### src/rtl/writeback.sv
// writeback: Y86 W pipeline register, register-file write-port driver, halt detection and retire counter.
module writeback #(
  parameter int WORD_W = 32
) (
  input  logic              clk,
  input  logic              rst,
  input  logic [3:0]        M_stat,
  input  logic [3:0]        M_icode,
  input  logic [3:0]        M_dstE,
  input  logic [3:0]        M_dstM,
  input  logic [WORD_W-1:0] M_valE,
  input  logic [WORD_W-1:0] m_valM,
  input  logic              W_stall,
  input  logic              W_bubble,
  output logic [3:0]        dstE,
  output logic [3:0]        dstM,
  output logic [WORD_W-1:0] valE,
  output logic [WORD_W-1:0] valM,
  output logic [3:0]        W_icode,
  output logic [3:0]        Stat,
  output logic              halted,
  output logic [31:0]       retired
);
  localparam logic [3:0] AOK = 4'd1, NOP = 4'd1, RNONE = 4'hF;
  typedef enum logic {RUN, STOP} state_t;
  state_t            state_q;
  logic              valid_q, halted_q;
  logic [3:0]        stat_q, icode_q, dste_q, dstm_q, fin_q;
  logic [WORD_W-1:0] vale_q, valm_q;
  logic [31:0]       retired_q, retired_d;
  logic              wr_en, exc;
  always_comb begin
    exc       = valid_q && stat_q != AOK;
    wr_en     = valid_q && stat_q == AOK && state_q == RUN;
    retired_d = (wr_en && !W_stall) ? retired_q + 32'd1 : retired_q;
  end
  always_ff @(posedge clk) begin
    if (rst) begin
      state_q   <= RUN;
      halted_q  <= 1'b0;
      fin_q     <= AOK;
      retired_q <= '0;
      valid_q   <= 1'b0;
      stat_q    <= AOK;
      icode_q   <= NOP;
      dste_q    <= RNONE;
      dstm_q    <= RNONE;
      vale_q    <= '0;
      valm_q    <= '0;
    end else if (state_q == RUN) begin
      retired_q <= retired_d;
      if (exc) begin
        state_q  <= STOP;
        halted_q <= 1'b1;
        fin_q    <= stat_q;
      end
      if (!W_stall) begin
        valid_q <= !W_bubble;
        stat_q  <= W_bubble ? AOK : M_stat;
        icode_q <= W_bubble ? NOP : M_icode;
        dste_q  <= W_bubble ? RNONE : M_dstE;
        dstm_q  <= W_bubble ? RNONE : M_dstM;
        vale_q  <= W_bubble ? '0 : M_valE;
        valm_q  <= W_bubble ? '0 : m_valM;
      end
    end
  end
  // A collision on one register lets the memory result win (popl %esp).
  assign dstM    = wr_en ? dstm_q : RNONE;
  assign dstE    = (wr_en && dste_q != dstm_q) ? dste_q : RNONE;
  assign valE    = vale_q;
  assign valM    = valm_q;
  assign W_icode = icode_q;
  assign Stat    = state_q == STOP ? fin_q : exc ? stat_q : AOK;
  assign halted  = halted_q;
  assign retired = retired_q;
endmodule

### config.mk
export PLATFORM = ihp-sg13g2
export DESIGN_NAME = writeback
export DESIGN_NICKNAME = d
export VERILOG_FILES = /design/src/rtl/writeback.sv
export SDC_FILE = /design/constraint.sdc
export NUM_CORES = 1
export LEC_CHECK = 0
export ABC_AREA = 0
export BUFFER_PORTS_ARGS = -buffer_cell sg13g2_buf_2
export CORE_MARGIN = 24
export CORE_UTILIZATION = 52
export CTS_CLUSTER_SIZE = 4
export DETAILED_ROUTE_END_ITERATION = 6
export GPL_TIMING_DRIVEN = 1
export HOLD_SLACK_MARGIN = 0.05
export PLACE_DENSITY = 0.82
export SLEW_MARGIN = 0
export SYNTH_ARGS = -nofsm -noshare
export SYNTH_HDL_FRONTEND = slang
export SYNTH_SLANG_ARGS = --single-unit
export TNS_END_PERCENT = 50
### constraint.sdc
create_clock -name clk -period 1.3 [get_ports clk]
set_input_delay 0.065 -clock clk [delete_from_list [all_inputs] [get_ports clk]]
set_output_delay 0.065 -clock clk [all_outputs]
set_load 0.02 [all_outputs]
==> metrics, run 1 <==
largest family of logic cells by synthesized area simple AND/OR/NAND/NOR gates; Die Ht 189.1 um; Netlist cell types 33; Hold WC Path Type in2reg; register area share after synthesis 56.34%; non-filler cells, final 1,105; Crit-path slowest cell dfrbpq_1; I/O pin cnt 197; gpl congestion 0.5762; Critical Path AT 1.51 ns; Worst Skew 0.008249 ns; Synth warnings 1; min Tclk post-route 1.273 ns; area delta synth->final 58.81%; largest net degree at the start of global routing 17; fin nets 1,182; Worst EP required 1.53 ns; DIE WIDTH 189.1 um; outcome complete, but fails checks; via count 6,173; routed length on Metal3 10.95 mm; Fin. Hold Viols 0; Worst IR Drop VDD 16,050 uV; CTS tree built; clock sinks 119; total gr overflow 0; clock tree root driver cell buf_8; drt total wl 30.32 mm; max-fanout violation count 1; dpl cells 948; Worst-Skew Late Latency 0.36 ns; Final period util 97.93%; synthesized cell area 10,350 um2; share of cells above drive strength 1 26.97%; commonest non-fill, non-tap cell in the layout buf_2; first-pass GRT wire length 44.29 mm; Slew HR 89.45%; mux cell area share after synthesis 0.1754%; Power Density 668.8 nW/um2; Antenna Cells 0; most frequent cells in the layout buf_2 (215), tiehi (119), dfrbpq_1 (118); Overall Global Routing Usage 10.98%; worst path cell trace or2_1, nor4_2, buf_4, nand3_1, buf_4, buf_2, or3_2, a21oi_1; failing checks max-fanout violations; CP max FO 6; CP max stage delay 0.17 ns; port bufs 196; Vias/cell 5.586; compound-gate portion of the synthesized area 10.59%; Max H-tree Level 5; Core ar. 19,140 um2; n_taps 0; post-synthesis simple-gate area fraction 24.74%; Initial DRC Count 595; CTS buffer count 49; unrepaired setup endpoints after global routing yes; Worst setup EP type register; Slew Viols, Final 0; CP most frequent cell buf_4; Fmax 0.7855 GHz; Crit Path Category reg2reg; CP startpoint kind register; Initial Utilization 54.07%; wl on Metal2 17.52 mm; die area 35,750 um2; Top Layer Used Metal5; Worst Max-Slew Pin Slew 0.2644 ns; Rows 36; WL/cell 27.44 um; xor-xnor portion of the synthesized cell area 3.086%; Avg Cell Area, Syn 17.69 um2; post-DP HPWL 20.51 mm; DR WL Metal4 1.820 mm; First-pass DRT Iterations 4; Leak Pwr 325.8 nW; Yosys reg bits 119; # setup viols final 0; DRT antenna net count 0; Syn Inst Count 585; number of global-route vias before repair 6,034; Clock transition at path regs 0.02 ns; initial antenna violation count 0; Max-cap violations 0; CTS Buffer Depth 3; Pwr Total 0.01099 W; Residual DRC 0
where the power goes:
group / internal [W] / switching [W]
registers: 0.00505 / 0.0000369
clock network: 0.00366 / 0.00147
logic: 0.000382 / 0.000394
total: 0.00909 / 0.00190
cell usage after synthesis, drive strengths merged:
cell type,instances,share of area (%)
dfrbpq,119,56
a21oi,86,7.6
nand2,78,5.5
nand3b,70,8.6
buf,49,4.3
nor2,39,2.7
o21ai,24,2.1
xor2,19,2.7
nand4,15,1.6
inv,13,0.68
nor3,12,1.2
or3,12,1.6
nand3,10,0.88
a22oi,8,0.84
or2,8,0.70
nand2b,6,0.53
and2,3,0.26
nor4,3,0.53
xnor2,3,0.42
and3,2,0.25
nor2b,2,0.18
and4,1,0.14
mux2,1,0.18
or4,1,0.14
tiehi,1,0.070
flip-flops by register name (all words and copies together) (netlist names):
signal	cells
state_q	1
halted	1
valid_q	1
dstm_q	4
retired	32
fin_q	4
dste_q	4
valE	32
W_icode	4
stat_q	4
valM	32
critical path, delay by kind of cell (launching register included):
kind | cells | cell delay [ns]
AO/OA/AOI/OAI | 1 | 0.08
buffers and inverters | 3 | 0.34
flip-flops | 1 | 0.17
AND/OR/NAND/NOR | 4 | 0.55
worst paths after layout:
path                                 from     endpoint  slack, ns  cells after the start
worst max register to register  stat_q[1]  retired[24]       0.03                      8
worst max-delay path            stat_q[1]  retired[24]       0.03                      8
worst min register to register    valM[5]      valM[5]       0.29                      2
worst min-delay path              W_stall      valE[0]       0.09                      5
stage by stage:
step | hold WS (ns) | instance area [um2] | setup WS (ns) | TNS, ns | util [%]
6_report | 0.08535 | 16430 | 0.02687 | 0 | 85.86
5_1_grt | 0.08719 | 16430 | -0.04813 | -0.4376 | 85.86
4_1_cts | 0.05448 | 16230 | 0.008420 | 0 | 84.78
3_5_place_dp | 0.2527 | 13310 | -0.01653 | -0.06004 | 69.57
3_3_place_gp | 0.2490 | 13310 | 0.02862 | 0 | 69.57
2_1_floorplan | 0.1835 | 11200 | 0.02986 | 0 | -
metal layers:
| layer | vias to the layer above | track usage [%] |
|---|---|---|
| Metal4 | 4 | 0.8288 |
| Metal2 | 2896 | 31.04 |
| Metal3 | 240 | 14.06 |
| Metal1 | 3033 | - |
| Metal5 | - | 0.03902 |
final cells by class:
| type | count | area [um2] |
|---|---|---|
| multi-input cells | 403 | 4044 |
| clock buffers | 49 | 1504 |
| tie cells | 119 | 863.7 |
| flip-flops and latches | 119 | 5831 |
| repair buffers | 393 | 4070 |
| fillers | 629 | 2705 |
| clock inverters | 9 | 48.99 |
| inverters | 13 | 70.76 |
timing repair:
| action | CTS | global route |
|---|---|---|
| endpoints found under the hold margin | 80 | 0 |
| setup buffers | 1 | 16 |
| setup endpoints to repair | 20 | 43 |
| pin swaps | 1 | 12 |
| hold buffers | 82 | 0 |
| gates resized for setup | 3 | 19 |
logic make-up (layout without fill, tap and decap cells):
| logic type | Yosys count | after routing |
|---|---|---|
| AND/OR/NAND/NOR | 262 | 262 |
| flip-flops | 119 | 119 |
| AO/OA/AOI/OAI | 118 | 118 |
| buffers and inverters | 62 | 464 |
| XOR/XNOR | 22 | 22 |
| other | 1 | 119 |
| multiplexers | 1 | 1 |
No activity file was read; power rests on OpenSTA's default activity.
==> run 2: changes to the inputs <==
CORE_UTILIZATION = 56   (was 52)
PLACE_DENSITY = 0.87   (was 0.82)
SETUP_SLACK_MARGIN = 0.15   (was default)
clock period = 1.6 ns   (was 1.3 ns; I/O delays follow)
==> run 2 against run 1 <==
  * The flow still finishes with violations (max-fanout violations)
  * Clock power is 51% lower
  * Combinational power is 20% lower
  * Final cell count shrank 3.0%
  * Sequential power down 19%
  * Sequential share of layout area is 2.3 points higher
  * Global-route usage rose by 1.2 points
  * Design area down 6.0%
  * Critical path depth down 2
  * Clock-buffer cell count unchanged
  * Flip-flop and latch count did not move
  * Utilization up 0.13 points
  * Via count increased by 2.0%
  * Critical path type is now reg2out
  * Highest routed layer is now Metal4
==> metrics, run 2 (synthesized netlist as in run 1, its figures left out) <==
Worst-Skew Late Latency 0.43 ns; CTS tree built; reg2reg path depth 7; Crit path depth 6; crit-path leading delay family simple AND/OR/NAND/NOR gates; Final period util 87.99%; Hold WC Path Type in2reg; CP most frequent cell nor2_2; Fmax 0.7103 GHz; worst reg2reg path endpoint retired[25]; CTS Buffer Depth 3; Fin. Hold Viols 0; Post-DP Area 13,060 um2; dpl cells 921; Initial Utilization 57.58%; setup slack, reg-to-reg 0.21 ns; Clock power frac 34.4%; Antenna Cells 0; gpl congestion 0.5785; via count 6,296; Leak Pwr 292.9 nW; n_taps 0; number of global-route vias before repair 6,123; Initial DRC Count 522; clock tree root driver cell buf_4; port bufs 196; Critical Path AT 1.33 ns; post-DP HPWL 20.08 mm; Vias/cell 5.873; worst path cell trace nand2b_2, nor2_2, nand2_2, nor2_2, nand2b_1, buf_2; Slew Viols, Final 0; CP max stage delay 0.21 ns; Setup crit end dstE[0]; clock sinks 119; non-filler cells, final 1,072; switch share 18.61%; DRT antenna net count 0; I/O pin cnt 197; Worst setup EP type output pin; setup TNS 0 ns; Max-cap violations 0; Power Density 468.1 nW/um2; first-pass GRT wire length 45.95 mm; Comb power frac 8.6%; CP max FO 4; failing checks max-fanout violations; drt total wl 32.05 mm; max-fanout violation count 1; Core ar. 17,970 um2; DIE WIDTH 183.9 um; NetSw 0.001347 W; First-pass DRT Iterations 4; R2R Path Start retired[9]; die area 33,830 um2; unrepaired setup endpoints after global routing yes; # setup viols final 0; Clock transition at path regs 0.04 ns; final core utilization 86.00%; most frequent cells in the layout buf_2 (207), tiehi (119), dfrbpq_1 (116); Die Ht 183.9 um; sequential share of power 57.0%; Crit-path slowest cell dfrbpq_1; Worst Skew 0.01067 ns; Worst EP required 1.52 ns; Worst Max-Slew Pin Slew 0.3370 ns; Residual DRC 0; WHS 0.1077 ns; WL/cell 29.89 um; initial antenna violation count 0; share of cells above drive strength 1 26.31%; CTS buffer count 49; Worst IR Drop VDD 6410 uV; min Tclk post-route 1.408 ns; Crit Path Category reg2out; Overall Global Routing Usage 12.20%; worst path bufs/invs 1; fin nets 1,149; Crit. Startpoint stat_q[2]; outcome complete, but fails checks; Internal Pwr Total 0.005888 W; Slew HR 86.56%; area delta synth->final 49.36%; Max H-tree Level 5; Design Area, Final 15,460 um2; Rows 35; # fillers 587; largest net degree at the start of global routing 17; total gr overflow 0; commonest non-fill, non-tap cell in the layout buf_2; CP startpoint kind register
## run 2: power groups by stage
| stage | Clock, W | Sequential, W | Combinational (W) |
|---|---|---|---|
| 2_1_floorplan | 0 | 0.00419 | 0.000211 |
| 3_3_place_gp | 0 | 0.00416 | 0.000433 |
| 3_5_place_dp | 0 | 0.00416 | 0.000445 |
| 4_1_cts | 0.00242 | 0.00412 | 0.000573 |
| 5_1_grt | 0.00263 | 0.00413 | 0.000669 |
| 6_report | 0.00249 | 0.00413 | 0.000622 |
## run 2: layer usage
layer,vias up,track usage [%],routed length [um]
Metal1,2960,-,-
Metal5,-,0,0
Metal2,2971,34.65,17810
Metal4,0,1.680,2910
Metal3,365,15.02,11320
## run 2: cell type report
cell class	count	area (um2)	area share [%]
Clock buffer	49	856.4	5.541
Clock inverter	9	48.99	0.3170
Inverter	13	70.76	0.4579
Multi-Input combinational cell	403	4026	26.05
Sequential cell	119	5835	37.76
Tie cell	119	863.7	5.588
Timing Repair Buffer	360	3754	24.29
## run 2: worst min-delay path by stage
stage	from	slack [ns]	cells past startpoint	end
6_report	W_stall	0.11	4	valE[7]
5_1_grt	W_stall	0.09	4	valE[7]
4_1_cts	W_stall	0.06	5	valM[17]
3_5_place_dp	M_valE[2]	0.27	3	valE[2]
3_3_place_gp	m_valM[20]	0.26	3	valM[20]
2_1_floorplan	M_icode[1]	0.20	2	W_icode[1]
## run 2: through the flow
| stage | setup WS, ns | total power (W) |
|---|---|---|
| after detailed placement | 0.1469 | 0.004606 |
| final | 0.1922 | 0.007235 |
| after global placement | 0.2238 | 0.004590 |
| after CTS | 0.1217 | 0.007113 |
| after floorplan | 0.3299 | 0.004405 |
| after global routing | 0.1096 | 0.007422 |
## run 2: worst reg2reg max path, delay by kind of cell (launching register included)
kind / cells / stage delay [ns]
compound gates: 1 / 0.08
buf+inv: 2 / 0.25
flops: 1 / 0.24
simple gates: 4 / 0.68
## run 2: what timing repair did
item	CTS	global route
setup endpoints to repair	17	50
pin swaps	0	10
resized for setup	3	13
setup buffers	0	11
hold buffers	82	0
hold endpoints to repair	92	0
==> run 3: changes to the inputs <==
SETUP_SLACK_MARGIN = 0.4   (was 0.15)
==> run 3 against run 2 <==
  * The run still ends with max-fanout violations unresolved
  * Power increased by 0.85%
  * Utilization increased by 3.3 points
  * Critical path depth grew 9
  * Combinational power grew 10%
  * Sequential share of layout area decreased by 1.2 points
  * Flip-flop and latch count unchanged
  * Largest cell class unchanged
  * Largest power group unchanged
==> metrics, run 3 (synthesized netlist as in run 1, its figures left out) <==
Final period util 90.15%; clock tree root driver cell buf_4; CP max stage delay 0.19 ns; WHS 0.08175 ns; Clock transition at path regs 0.04 ns; Initial Utilization 57.58%; unrepaired setup endpoints after global routing yes; setup TNS 0 ns; Fin. Hold Viols 0; failing checks max-fanout violations; CP max FO 3; Die Ht 183.9 um; First-pass DRT Iterations 5; post-DP HPWL 20.10 mm; drt total wl 34.95 mm; Rows 35; Worst IR Drop VDD 5674 uV; DRT antenna net count 0; die area 33,830 um2; area of the multi-input gates 4057 um2; area delta synth->final 55.11%; Worst setup EP type register; port bufs 196; Fmax 0.6933 GHz; worst path cell trace or2_1, nor2_2, buf_2, buf_1, buf_1, buf_1, buf_1, buf_2, buf_1, buf_1, buf_1, buf_1, inv_2, a21oi_2, nor2_2; Metal2 Track Usage GR 37.21%; Overall Global Routing Usage 12.92%; Slew HR 86.95%; CP most frequent cell buf_1; FF/Latch Area 5861 um2; Post-DP Area 13,090 um2; CTS tree built; Design Area, Final 16,050 um2; fin nets 1,182; CP startpoint kind register; Worst Skew 0.01320 ns; Worst-Skew Late Latency 0.42 ns; Crit-path slowest cell dfrbpq_2; max-fanout violation count 1; number of global-route vias before repair 6,270; initial antenna violation count 0; Initial DRC Count 662; Critical Path AT 1.74 ns; # setup viols final 0; DIE WIDTH 183.9 um; busiest grt layer Metal2; reg2reg path depth 15; WL/cell 31.60 um; Crit Path Category reg2reg; commonest non-fill, non-tap cell in the layout buf_2; Metal3 Resource Use GR 16.12%; Worst EP required 1.90 ns; gpl congestion 0.5854; Antenna Cells 0; total gr overflow 0; Slew Viols, Final 0; n_taps 0; Hold WC Path Type in2reg; Worst Max-Slew Pin Slew 0.3272 ns; via count 6,764; clock sinks 119; Metal4 track demand over resource 0.9600%; Power Density 454.6 nW/um2; Residual DRC 0; Core ar. 17,970 um2; Max H-tree Level 5; Leak Pwr 278.3 nW; # fillers 513; largest net degree at the start of global routing 17; Max-cap violations 0; CTS buffer count 49; CTS Buffer Depth 3; I/O pin cnt 197; first-pass GRT wire length 48.99 mm; share of cells above drive strength 1 29.84%; min Tclk post-route 1.442 ns; most frequent cells in the layout buf_2 (219), tiehi (119), dfrbpq_1 (102); Vias/cell 6.116; WHS Path Cells 5; outcome complete, but fails checks
run 3: final cells by class:
| cell class | instances | area share, % |
|---|---|---|
| clock buffer | 50 | 5.381 |
| clock inverter | 9 | 0.3052 |
| inverter | 13 | 0.4635 |
| multi-input combinational | 403 | 25.28 |
| sequential | 119 | 36.51 |
| tie | 119 | 5.381 |
| timing repair buffer | 393 | 26.68 |
run 3: routing by layer:
layer | wire length, um | vias to the layer above | share of wire (%)
Metal1 | - | 3025 | -
Metal2 | 19000 | 3224 | 54
Metal5 | 42 | - | 0.12
Metal3 | 12170 | 507 | 35
Metal4 | 3740 | 8 | 11
run 3: what timing repair did:
action,4_1_cts,5_1_grt
setup endpoints to repair,108,103
resized for setup,35,34
hold endpoints to repair,85,0
hold buffers,84,0
setup buffers,33,9
pin swaps,20,14
run 3: worst paths after layout:
kind,from,to,slack (ns)
worst max-delay path,stat_q[3],state_q,0.16
worst min-delay path,W_stall,valM[0],0.08
worst max register to register,stat_q[3],state_q,0.16
worst min register to register,valM[4],valM[4],0.29
run 3: power breakdown:
group | total, W | internal [W] | switching, W
combinational | 0.000686 | 0.000331 | 0.000354
sequential | 0.00413 | 0.00409 | 0.0000357
clock | 0.00248 | 0.00151 | 0.000976
run 3: critical path, delay by kind of cell (launching register included):
family / cells / cell delay, ns
buf+inv: 11 / 0.75
simple gates: 3 / 0.30
compound gates: 1 / 0.08
flops: 1 / 0.19
run 3: metrics by stage:
stage | worst slack, ns | instances | utilization, % | total power [W]
final | 0.1576 | 1106 | 89.31 | 0.007297
after global routing | 0.07468 | 1106 | 89.31 | 0.007483
after CTS | 0.3009 | 1097 | 87.95 | 0.007131
after detailed placement | 0.1993 | 921 | 72.83 | 0.004609
after global placement | 0.2130 | 921 | 72.83 | 0.004593
after floorplan | 0.3942 | 703 | - | 0.004406
